--- src/rtl/pipeline_hazard_unit.sv ---
// Load-use stall, branch flush and EX operand forwarding control for a classic
// five-stage pipeline, with saturating stall/flush statistics counters.
module pipeline_hazard_unit #(
  parameter int REG_NUM_WIDTH     = 5,
  parameter int DATA_WIDTH        = 32,
  parameter int LOAD_STALL_CYCLES = 1,
  parameter int CNT_WIDTH         = 32
) (
  input  logic                     clk,
  input  logic                     rst,
  input  logic                     idValid,
  input  logic [REG_NUM_WIDTH-1:0] idRs,
  input  logic [REG_NUM_WIDTH-1:0] idRt,
  input  logic                     idRsUsed,
  input  logic                     idRtUsed,
  input  logic                     idWrEnable,
  input  logic [REG_NUM_WIDTH-1:0] idWrNum,
  input  logic                     idIsLoad,
  input  logic                     brTaken,
  input  logic [DATA_WIDTH-1:0]    wbData,
  output logic                     stall,
  output logic                     flush,
  output logic [1:0]               fwdSelA,
  output logic [1:0]               fwdSelB,
  output logic [DATA_WIDTH-1:0]    lateData,
  output logic [CNT_WIDTH-1:0]     stallCount,
  output logic [CNT_WIDTH-1:0]     flushCount
);

  localparam logic [2:0]               STALL_RELOAD = 3'(LOAD_STALL_CYCLES - 1);
  localparam logic [REG_NUM_WIDTH-1:0] REG_ZERO     = {REG_NUM_WIDTH{1'b0}};
  localparam logic [CNT_WIDTH-1:0]     CNT_MAX      = {CNT_WIDTH{1'b1}};
  localparam logic [CNT_WIDTH-1:0]     CNT_ONE      = CNT_WIDTH'(1);

  // Stage shadow records (WB/LATE isLoad is never consulted, so it is not kept)
  logic                     r_ex_valid, r_ex_wr, r_ex_load, r_ex_rs_used, r_ex_rt_used;
  logic [REG_NUM_WIDTH-1:0] r_ex_num, r_ex_rs, r_ex_rt;
  logic                     r_mem_valid, r_mem_wr, r_mem_load;
  logic [REG_NUM_WIDTH-1:0] r_mem_num;
  logic                     r_wb_valid, r_wb_wr;
  logic [REG_NUM_WIDTH-1:0] r_wb_num;
  logic                     r_late_valid, r_late_wr;
  logic [REG_NUM_WIDTH-1:0] r_late_num;
  logic [DATA_WIDTH-1:0]    r_late_data;
  logic [2:0]               r_stall_cnt;
  logic [CNT_WIDTH-1:0]     r_stall_count, r_flush_count;

  logic w_id_rs_hit, w_id_rt_hit, w_hazard, w_flush, w_stall;
  logic w_a_mem, w_a_wb, w_a_late, w_b_mem, w_b_wb, w_b_late;

  function automatic logic src_match(
    input logic                     used,
    input logic [REG_NUM_WIDTH-1:0] src,
    input logic                     valid,
    input logic                     wr,
    input logic [REG_NUM_WIDTH-1:0] num
  );
    return used && (src != REG_ZERO) && valid && wr && (num == src);
  endfunction

  // A load result sitting in MEM is not yet available, so it selects the register file
  function automatic logic [1:0] fwd_pick(
    input logic mem_hit,
    input logic mem_load,
    input logic wb_hit,
    input logic late_hit
  );
    logic [1:0] sel;
    if (mem_hit) begin
      sel = mem_load ? 2'b00 : 2'b01;
    end else if (wb_hit) begin
      sel = 2'b10;
    end else if (late_hit) begin
      sel = 2'b11;
    end else begin
      sel = 2'b00;
    end
    return sel;
  endfunction

  assign w_id_rs_hit = src_match(idRsUsed, idRs, r_ex_valid, r_ex_wr, r_ex_num) && r_ex_load;
  assign w_id_rt_hit = src_match(idRtUsed, idRt, r_ex_valid, r_ex_wr, r_ex_num) && r_ex_load;
  assign w_hazard    = idValid && (w_id_rs_hit || w_id_rt_hit);
  assign w_flush     = brTaken && r_mem_valid;
  assign w_stall     = (w_hazard || (r_stall_cnt != 3'd0)) && !w_flush;

  assign w_a_mem  = src_match(r_ex_rs_used, r_ex_rs, r_mem_valid,  r_mem_wr,  r_mem_num);
  assign w_a_wb   = src_match(r_ex_rs_used, r_ex_rs, r_wb_valid,   r_wb_wr,   r_wb_num);
  assign w_a_late = src_match(r_ex_rs_used, r_ex_rs, r_late_valid, r_late_wr, r_late_num);
  assign w_b_mem  = src_match(r_ex_rt_used, r_ex_rt, r_mem_valid,  r_mem_wr,  r_mem_num);
  assign w_b_wb   = src_match(r_ex_rt_used, r_ex_rt, r_wb_valid,   r_wb_wr,   r_wb_num);
  assign w_b_late = src_match(r_ex_rt_used, r_ex_rt, r_late_valid, r_late_wr, r_late_num);

  assign stall      = w_stall;
  assign flush      = w_flush;
  assign fwdSelA    = fwd_pick(w_a_mem, r_mem_load, w_a_wb, w_a_late);
  assign fwdSelB    = fwd_pick(w_b_mem, r_mem_load, w_b_wb, w_b_late);
  assign lateData   = r_late_data;
  assign stallCount = r_stall_count;
  assign flushCount = r_flush_count;

  // Shift the stage records, injecting bubbles on stall/flush
  always_ff @(posedge clk or posedge rst) begin
    if (rst) begin
      r_ex_valid   <= 1'b0;
      r_ex_wr      <= 1'b0;
      r_ex_load    <= 1'b0;
      r_ex_num     <= REG_ZERO;
      r_ex_rs      <= REG_ZERO;
      r_ex_rt      <= REG_ZERO;
      r_ex_rs_used <= 1'b0;
      r_ex_rt_used <= 1'b0;
      r_mem_valid  <= 1'b0;
      r_mem_wr     <= 1'b0;
      r_mem_load   <= 1'b0;
      r_mem_num    <= REG_ZERO;
      r_wb_valid   <= 1'b0;
      r_wb_wr      <= 1'b0;
      r_wb_num     <= REG_ZERO;
      r_late_valid <= 1'b0;
      r_late_wr    <= 1'b0;
      r_late_num   <= REG_ZERO;
      r_late_data  <= {DATA_WIDTH{1'b0}};
    end else begin
      r_ex_valid   <= idValid && !w_stall && !w_flush;
      r_ex_wr      <= idWrEnable;
      r_ex_load    <= idIsLoad;
      r_ex_num     <= idWrNum;
      r_ex_rs      <= idRs;
      r_ex_rt      <= idRt;
      r_ex_rs_used <= idRsUsed;
      r_ex_rt_used <= idRtUsed;
      r_mem_valid  <= r_ex_valid && !w_flush;
      r_mem_wr     <= r_ex_wr;
      r_mem_load   <= r_ex_load;
      r_mem_num    <= r_ex_num;
      r_wb_valid   <= r_mem_valid;
      r_wb_wr      <= r_mem_wr;
      r_wb_num     <= r_mem_num;
      r_late_valid <= r_wb_valid;
      r_late_wr    <= r_wb_wr;
      r_late_num   <= r_wb_num;
      if (r_wb_valid && r_wb_wr) begin
        r_late_data <= wbData;
      end else begin
        r_late_data <= r_late_data;
      end
    end
  end

  // Bubble countdown: the hazard cycle itself is the first bubble
  always_ff @(posedge clk or posedge rst) begin
    if (rst) begin
      r_stall_cnt <= 3'd0;
    end else if (w_flush) begin
      r_stall_cnt <= 3'd0;
    end else if (r_stall_cnt != 3'd0) begin
      r_stall_cnt <= r_stall_cnt - 3'd1;
    end else if (w_hazard) begin
      r_stall_cnt <= STALL_RELOAD;
    end else begin
      r_stall_cnt <= 3'd0;
    end
  end

  // Saturating statistics counters
  always_ff @(posedge clk or posedge rst) begin
    if (rst) begin
      r_stall_count <= {CNT_WIDTH{1'b0}};
      r_flush_count <= {CNT_WIDTH{1'b0}};
    end else begin
      if (w_stall && (r_stall_count != CNT_MAX)) begin
        r_stall_count <= r_stall_count + CNT_ONE;
      end else begin
        r_stall_count <= r_stall_count;
      end
      if (w_flush && (r_flush_count != CNT_MAX)) begin
        r_flush_count <= r_flush_count + CNT_ONE;
      end else begin
        r_flush_count <= r_flush_count;
      end
    end
  end

endmodule

--- config.mk ---
export PLATFORM = asap7
export DESIGN_NAME = pipeline_hazard_unit
export DESIGN_NICKNAME = d
export VERILOG_FILES = /design/src/rtl/pipeline_hazard_unit.sv
export SDC_FILE = /design/constraint.sdc
export NUM_CORES = 1
export LEC_CHECK = 0
export BUFFER_PORTS_ARGS = -buffer_cell BUFx2_ASAP7_75t_R
export CORE_ASPECT_RATIO = 1.25
export CORE_MARGIN = 0.75
export CORE_UTILIZATION = 41
export CORNER = WC
export CTS_BUF_LIST = BUFx4_ASAP7_75t_R
export DETAILED_ROUTE_END_ITERATION = 8
export GPL_ROUTABILITY_DRIVEN = 0
export HOLD_SLACK_MARGIN = 10.0
export PLACE_DENSITY = 0.69
export SLEW_MARGIN = 10
export SYNTH_ARGS = -nofsm -noshare
export SYNTH_HDL_FRONTEND = slang
export SYNTH_SLANG_ARGS = --single-unit
--- constraint.sdc ---
# times in ps, capacitances in fF
create_clock -name clk -period 1740 [get_ports clk]
set_input_delay 87 -clock clk [delete_from_list [all_inputs] [get_ports clk]]
set_output_delay 87 -clock clk [all_outputs]
set_load 3 [all_outputs]
; ---- Yosys cells after proc, flatten, opt, wreduce, memory -nomap -nowiden
; Index checks and enable logic that the tools add are counted.
[classes]
magnitude_cmp = 0
bitwise = 0
add_sub_neg = 3
muxes = 9
n_eq_ne = 10
multipliers = 0
n_shift = 0
reduce_logical = 48
div = 0
[op_table]
columns = cell, n
row1 = $add A32 B1 Y32 const B, 2
row2 = $ne A32 B32 Y1 const B, 2
row3 = $eq A5 B5 Y1, 8
row4 = $logic_and A1 B1 Y1, 39
row5 = $reduce_bool A5 Y1, 4
row6 = $mux W2, 6
row7 = $mux W3, 2
row8 = $reduce_bool A3 Y1, 1
row9 = $sub A3 B1 Y3 const B, 1
row10 = $logic_not A1 Y1, 2
row11 = $logic_or A1 B1 Y1, 2
row12 = $mux W1, 1
[totals]
out_inout_bits = 102
ff_bits = 141
latch_bits = 0
in_bits = 55
wordCells = 92
rom_bits = 0
ramBits = 0
mem_count = 0

; ---- Logic depth before layout (Yosys ltp)
; Gate-level depths: netlist of the first run.
[depth]
ltp_word = 13
mapped_depth = 8
ltp_nobuf = 6

; ---- Worst setup path after synthesis of the first run
; Ideal clock, no wire load.
[synth_path]
kind = register to register
start = reg r_ex_num[4]
end = reg r_stall_count[12], in the netlist stallCount[12]
stages_incl_launch_ff = 9
setup_time_ps = 40.0
path_slack_ps = 1250.7
arrival_ps = 449.4
t_required_ps = 1700.0
n_path_buf = 2
synth_period_minus_slack_ps = 489.3
cell_sequence = DFFASRHQNx1 -> XOR2x2 -> AND3x1 -> AND5x1 -> OR3x1 -> BUFx2 -> BUFx2 -> AND4x1 -> XNOR2x1
[synth_via]
elab_chain_len = 8
word_cells_on_any_way = 11
classes_between = eq/ne (2) / reduce/logical (9)
[synth_lines]
columns = element, line_no
row1 = "start, declared", 37  ; logic [REG_NUM_WIDTH-1:0] r_ex_num, r_ex_rs, r_ex_rt;
row2 = "start signal, assigned", 128  ; r_ex_num <= idWrNum;
row3 = $eq A5 B5 Y1, 58  ; return used && (src != REG_ZERO) && valid && wr && (num == src);
row4 = $logic_and A1 B1 Y1, 58
row5 = $logic_and A1 B1 Y1 (on tied branches), "81, 82"
row6 = $logic_or A1 B1 Y1 (*), 83  ; assign w_hazard = idValid && (w_id_rs_hit || w_id_rt_hit);
row7 = $logic_and A1 B1 Y1 (*), 83
row8 = $logic_or A1 B1 Y1 (*), 85  ; assign w_stall = (w_hazard || (r_stall_cnt != 3'd0)) && !w_flush;
row9 = $logic_and A1 B1 Y1 (*), 85
row10 = $logic_and A1 B1 Y1 (*), 172  ; if (w_stall && (r_stall_count != CNT_MAX)) begin
row11 = "end signal, assigned", 169  ; r_stall_count <= {CNT_WIDTH{1'b0}};
row12 = "end signal, assigned", 173  ; r_stall_count <= r_stall_count + CNT_ONE;
row13 = "end signal, assigned", 175  ; r_stall_count <= r_stall_count;
row14 = "end, declared", 46  ; logic [CNT_WIDTH-1:0] r_stall_count, r_flush_count;
; Mark *: on every way between the ends. The rest lies on a longest branch, timed or not.
; A chain may end at the register's enable or synchronous reset.

; ---- Worst setup path after layout of the first run
[layout_path]
start = reg r_ex_num[4]
end = out stall
[layout_via]
elab_chain_len = 7
word_cells_on_any_way = 10
classes_between = eq/ne (2) / reduce/logical (8)
[layout_lines]
columns = element, line_no
row1 = $eq A5 B5 Y1, 58
row2 = $logic_and A1 B1 Y1, 58
row3 = $logic_and A1 B1 Y1 (on tied branches), "81, 82"
row4 = $logic_or A1 B1 Y1 (*), 83
row5 = $logic_and A1 B1 Y1 (*), 83
row6 = $logic_or A1 B1 Y1 (*), 85
row7 = $logic_and A1 B1 Y1 (*), 85
row8 = "end, declared", 21  ; output logic stall,
; Marks and branches as above.

==> results.sh, run 1 <==
export IMPL_postCtsSetupBuffers=0
export IMPL_leakage_uw=1.165
export IMPL_peakVddDrop_mv=0.6313
export IMPL_htreeDepth=4
export IMPL_whs_endpoint="r_ex_valid"
export IMPL_wl_per_cell_um=1.664
export IMPL_startpoint_type="register"
export IMPL_drtAntennaViolNets=0
export IMPL_clk_path_buf_depth=2
export IMPL_worstPathMaxFanout=33
export IMPL_synthCells=623
export IMPL_rsz0062_at_grt="false"
export IMPL_grt_overflow_total=0
export IMPL_area_growth_pct=28.85
export IMPL_yosys_cell_types_count=31
export IMPL_finalCritPeriodShare=0.3896
export IMPL_numCtsBuffers=17
export IMPL_nets=1053
export IMPL_power_density_nw_per_um2=2201
export IMPL_ff_latch_area_sq_um=53.45
export IMPL_worstHoldStart="idValid"
export IMPL_multi_input_comb_area_sq_um=39.13
export IMPL_clk_latency_ps=113
export IMPL_arrival_ps=591
export IMPL_synthArstFlopShare=1.000
export IMPL_cts_sinks=141
export IMPL_syn_mean_instance_area_sq_um=0.1596
export IMPL_die_h_um=18.91
export IMPL_drive_above_1_share=0.3877
export IMPL_fin_util=0.5342
export IMPL_ctsHoldBuffers=70
export IMPL_cts_root_buffer="BUFx4"
export IMPL_worst_pin_slew_ps=258.6
export IMPL_max_freq_mhz=1475
export IMPL_hpwl_um=1391
export IMPL_viasPerCell=5.871
export IMPL_min_period_ps=677.8
export IMPL_drc_errors=0
export IMPL_wl_m4_um=183
export IMPL_synth_ff_type="DFFASRHQNx1"
export IMPL_synth_seq_cells=141
export IMPL_cts_tree="built"
export IMPL_core_area_sq_um=239.8
export IMPL_maxSlewHeadroom=0.1918
export IMPL_die_w_um=15.43
export IMPL_worstSetupPathType="reg2out"
export IMPL_worstHoldPathCells=4
export IMPL_num_vias=6687
export IMPL_r2r_end="stallCount[16]"
export IMPL_skew_ps=7.958
export IMPL_top_layer="M5"
export IMPL_yosys_area_top_type="DFFASRHQNx1"
export IMPL_timing_setup_tns_ps=0
export IMPL_io_pins=157
export IMPL_cp_startpoint="r_ex_num[4]"
export IMPL_cp_required_ps=1653
export IMPL_clk_pin_slew_ps=37
export IMPL_num_rows=64
export IMPL_drtPass1Iterations=4
export IMPL_maxSlewViolCount=0
export IMPL_dieArea_sq_um=291.7
export IMPL_grt_max_degree=92
export IMPL_wl_m2_um=677
export IMPL_dr_wl_m3_um=976
export IMPL_cp_end_kind="output port"
export IMPL_ctsResizeCount=0
export IMPL_rrSetupSlack_ps=1143
export IMPL_start_util=0.4146
export IMPL_fillCellCount=1220
export IMPL_grt_pass1_vias=6428
export IMPL_diodes=0
export IMPL_post_synth_top_area_fraction=0.5376
export IMPL_io_buffers=156
export IMPL_yosysWarnings=1
export IMPL_outcome="completed"
export IMPL_drtIter0Drc=158
export IMPL_synthTopCellsByCount="141 x DFFASRHQNx1, 128 x INVx1, 40 x OA21x2, 36 x XOR2x2, 35 x NAND2x1"
export IMPL_grt_first_pass_wirelength_um=3071
export IMPL_setup_violations_final=0
export IMPL_syn_area_sq_um=99.42
export IMPL_seq_area_frac_synth=0.5376
export IMPL_synth_most_common_cell="DFFASRHQNx1"
export IMPL_yosys_top_cells_area="DFFASRHQNx1 54%, XOR2x2 5.8%, INVx1 5.6%, XNOR2x1 4.8%, XNOR2x2 4.2%"
export IMPL_finalHoldViolations=0
export IMPL_wl_um=1895
export IMPL_reg2reg_from="stallCount[3]"
export IMPL_track_usage=0.08120
export IMPL_reg2regPathDepth=6
export IMPL_hold_class="in2reg"
export IMPL_cap_viol_max_count=0
==> worst max-delay path by stage <==
stage                          end  slack [ps]
finish                       stall        1062
global route                 stall        1034
CTS                          stall        1058
detailed placement  stallCount[16]        1151
global placement    stallCount[16]        1157
floorplan            flushCount[0]         981
==> stage by stage <==
stage                     cell area [sq um]  cells  total power, uW  worst slack [ps]  hold slack [ps]
final                                 128.1   1139            281.9              1062            20.53
after global routing                  128.1   1139            293.5              1034            12.34
after CTS                             128.0   1138            283.8              1058            11.52
after detailed placement              119.8   1036            237.2              1151            74.51
after global placement                119.8   1036            236.0              1157            74.64
after floorplan                       105.5    763            207.5             980.5            68.14
==> kinds of logic after synthesis <==
logic type	synth area share
compound gates	0.06130
xor+xnor	0.1475
buf+inv	0.06834
flops	0.5376
other cells	0.0004399
simple gates	0.1848
==> power breakdown <==
part	switching [uW]	internal, uW	leakage [uW]	total, uW
sequential	18.7	97.7	0.368	117
combinational	62.6	56.8	0.751	120
clock	28.2	16.7	0.0462	45.0
total	109	171	1.17	282
==> worst max-delay path, cell delays in order, from the launching register on <==
cell and delay [ps]:
DFFASRHQNx1 119, XOR2x2 62, AND3x1 36, AND5x1 60, OR3x1 27, BUFx2 98
BUFx2 71
==> registers in the layout, summed over array words and instances (netlist names), 3 cells and up <==
register,flops
r_ex_rt,5
r_wb_num,5
lateData,32
r_late_num,5
r_mem_num,5
r_ex_rs,5
stallCount,32
r_ex_num,5
flushCount,32
r_stall_cnt,3
==> layout by cell type, fill, tap and decap left out, drive strengths merged <==
master,count
OA21,40
AOI22,1
INV,142
AND4,12
AND2,16
NAND2,36
NOR2,24
AND5,6
CKINVDC,1
OAI21,3
BUF,247
XOR2,36
OR2,6
TIEHI,141
AOI211,1
OR3,18
NOR3,3
XNOR2,53
OR4,30
AOI21,6
AND3,31
AO21,6
OA211,1
DFFASRHQN,141
OR5,10
==> routing by layer <==
layer | up-vias | global-route usage
M7 | - | 0
M6 | 0 | 0
M5 | 0 | 0.02523
M4 | 79 | 0.03114
M3 | 398 | 0.1670
M2 | 3665 | 0.1744
M1 | 2545 | -
==> cell type report <==
cell class / count / area share
Tie cell: 141 / 0.04814
Sequential cell: 141 / 0.4173
Multi-Input combinational cell: 339 / 0.3055
Clock buffer: 17 / 0.01354
Inverter: 128 / 0.04405
Timing Repair Buffer: 230 / 0.1315
Tap cell: 128 / 0.02914
Clock inverter: 15 / 0.01093
Power figures use the tool's default switching activity.
==> run 2: changes to the inputs <==
--- a/config.mk
+++ b/config.mk
@@ -14,7 +14,7 @@
 export DETAILED_ROUTE_END_ITERATION = 8
 export GPL_ROUTABILITY_DRIVEN = 0
 export HOLD_SLACK_MARGIN = 10.0
-export PLACE_DENSITY = 0.69
+export PLACE_DENSITY = 0.71
 export SLEW_MARGIN = 10
 export SYNTH_ARGS = -nofsm -noshare
 export SYNTH_HDL_FRONTEND = slang
==> constraint.sdc (replaced) <==
# times in ps, capacitances in fF
create_clock -name clk -period 550 [get_ports clk]
set_input_delay 27.5 -clock clk [delete_from_list [all_inputs] [get_ports clk]]
set_output_delay 27.5 -clock clk [all_outputs]
set_load 3 [all_outputs]
==> results.sh, run 2 (synthesized netlist as in run 1, its figures left out) <==
export IMPL_clk_path_buf_depth=2
export IMPL_worstSetupPathType="reg2out"
export IMPL_area_growth_pct=39.90
export IMPL_p_int_uw=584.6
export IMPL_cts_sinks=141
export IMPL_io_buffers=156
export IMPL_rsz0062_at_grt="true"
export IMPL_grt_overflow_total=0
export IMPL_peakVddDrop_mv=1.915
export IMPL_place_inst=1056
export IMPL_die_h_um=18.91
export IMPL_cap_viol_max_count=0
export IMPL_fin_cells=1284
export IMPL_ff_latch_area_sq_um=53.45
export IMPL_timing_setup_tns_ps=-5.059
export IMPL_drive_above_1_share=0.4645
export IMPL_min_period_ps=552.7
export IMPL_worst_pin_slew_ps=261.8
export IMPL_drtIter0Drc=145
export IMPL_leakage_uw=1.331
export IMPL_track_usage=0.09178
export IMPL_cts_tree="built"
export IMPL_hold_class="in2async"
export IMPL_arrival_ps=525
export IMPL_worstPathMaxFanout=4
export IMPL_dr_wl_m3_um=1135
export IMPL_cp_required_ps=523
export IMPL_multi_input_comb_area_sq_um=39.13
export IMPL_hold_worst_slack_ps=18.11
export IMPL_reg2reg_from="r_ex_num[1]"
export IMPL_viasPerCell=5.871
export IMPL_clk_pin_slew_ps=37
export IMPL_num_vias=7539
export IMPL_preCtsSetupSlack_ps=35.37
export IMPL_fin_util=0.5800
export IMPL_swShare=0.3837
export IMPL_worst_slack_ps=-2.675
export IMPL_cp_end_kind="output port"
export IMPL_drtAntennaViolNets=0
export IMPL_wl_m2_um=717
export IMPL_setup_violations_final=2
export IMPL_grt_max_degree=98
export IMPL_grt_first_pass_wirelength_um=3503
export IMPL_maxSlewViolCount=0
export IMPL_combinationalPowerShare=0.470
export IMPL_power_density_nw_per_um2=6836
export IMPL_htreeDepth=4
export IMPL_die_w_um=15.43
export IMPL_rrSetupSlack_ps=25
export IMPL_dieArea_sq_um=291.7
export IMPL_wl_um=2165
export IMPL_layout_commonest_cell="BUFx2"
export IMPL_num_rows=64
export IMPL_wl_m4_um=232
export IMPL_finalCritPeriodShare=1.005
export IMPL_max_freq_mhz=1809
export IMPL_io_pins=157
export IMPL_maxSlewHeadroom=0.1818
export IMPL_clkPwrFrac=0.149
export IMPL_diodes=0
export IMPL_drtPass1Iterations=4
export IMPL_numCtsBuffers=17
export IMPL_cp_startpoint="r_ex_rt[3]"
export IMPL_setup_worst_path_end="fwdSelB[0]"
export IMPL_start_util=0.4146
export IMPL_p_sw_uw=364.8
export IMPL_finalHoldViolations=0
export IMPL_r2r_end="r_ex_valid"
export IMPL_drc_errors=0
export IMPL_violations="negative setup slack"
export IMPL_reg2regPathDepth=10
export IMPL_core_area_sq_um=239.8
export IMPL_layout_common_cells="363 x BUFx2, 141 x DFFASRHQNx1, 141 x TIEHIx1, 127 x INVx1, 40 x OA21x2"
export IMPL_nets=1198
export IMPL_outcome="complete, but fails checks"
export IMPL_p_seq_frac=0.382
export IMPL_skew_ps=7.838
export IMPL_grt_pass1_vias=7256
export IMPL_startpoint_type="register"
export IMPL_cts_root_buffer="BUFx4"
export IMPL_hpwl_um=1442
export IMPL_wl_per_cell_um=1.686
export IMPL_clk_latency_ps=110
export IMPL_fillCellCount=1185
## run 2: cell count changes in the layout (fill, tap and decap cells not counted)
cell | before | now
INVx2 | 5 | 4
BUFx3 | 0 | 7
INVx3 | 4 | 7
BUFx6f | 1 | 3
BUFx4 | 17 | 18
INVx4 | 3 | 0
BUFx2 | 229 | 363
BUFx10 | 0 | 1
INVx6 | 1 | 2
## run 2: area by class of cell
class / count / area share
Clock buffer: 17 / 0.01247
Clock inverter: 15 / 0.009958
Tie cell: 141 / 0.04434
Multi-Input combinational cell: 339 / 0.2813
Sequential cell: 141 / 0.3843
Timing Repair Buffer: 375 / 0.2000
Inverter: 128 / 0.04078
Tap cell: 128 / 0.02683
## run 2: how the worst min path moves through the flow
stage          cells past startpoint  slack (ps)            to        from
6_report                           4          18  lateData[21]         rst
5_1_grt                            5          10   r_ex_num[4]  idWrNum[4]
4_1_cts                            4          10   r_mem_valid     brTaken
3_5_place_dp                       1          34   r_ex_num[0]  idWrNum[0]
3_3_place_gp                       1          35   r_ex_num[3]  idWrNum[3]
2_1_floorplan                      0           9     r_ex_load    idIsLoad
## run 2: power by group through the flow
stage | combinational (uW) | sequential, uW | clock [uW]
global route | 468 | 367 | 152
detailed placement | 390 | 369 | 0
global placement | 388 | 367 | 0
finish | 447 | 363 | 141
floorplan | 285 | 368 | 0
CTS | 437 | 363 | 144
## run 2: worst max-delay path: stages (launching register included)
cell and delay (ps):
DFFASRHQNx1 121, XOR2x2 54, OR4x1 57, OR5x1 85, AND3x1 31, AO21x1 33, BUFx3 33
## run 2: what timing repair did
action                     4_1_cts  5_1_grt
setup endpoints to repair        3        5
cloned                           0        1
hold endpoints to repair       149        5
pin swaps                        8       12
resized for setup                2        5
setup buffers                    4        8
hold buffers                   178        5
## run 2: per-stage QoR
| stage | power, uW | cell area (sq um) |
|---|---|---|
| after CTS | 944.2 | 137.9 |
| after global routing | 986.9 | 139.1 |
| after floorplan | 653.2 | 105.6 |
| final | 950.8 | 139.1 |
| after detailed placement | 759.4 | 121.4 |
| after global placement | 755.6 | 121.4 |
## run 2: metal layers
metal  global-route usage  share of wire
M3                 0.1958           0.52
M2                 0.1933           0.33
M6                      0              0
M4                0.03087           0.11
M7                      0              0
M5                0.02800          0.036
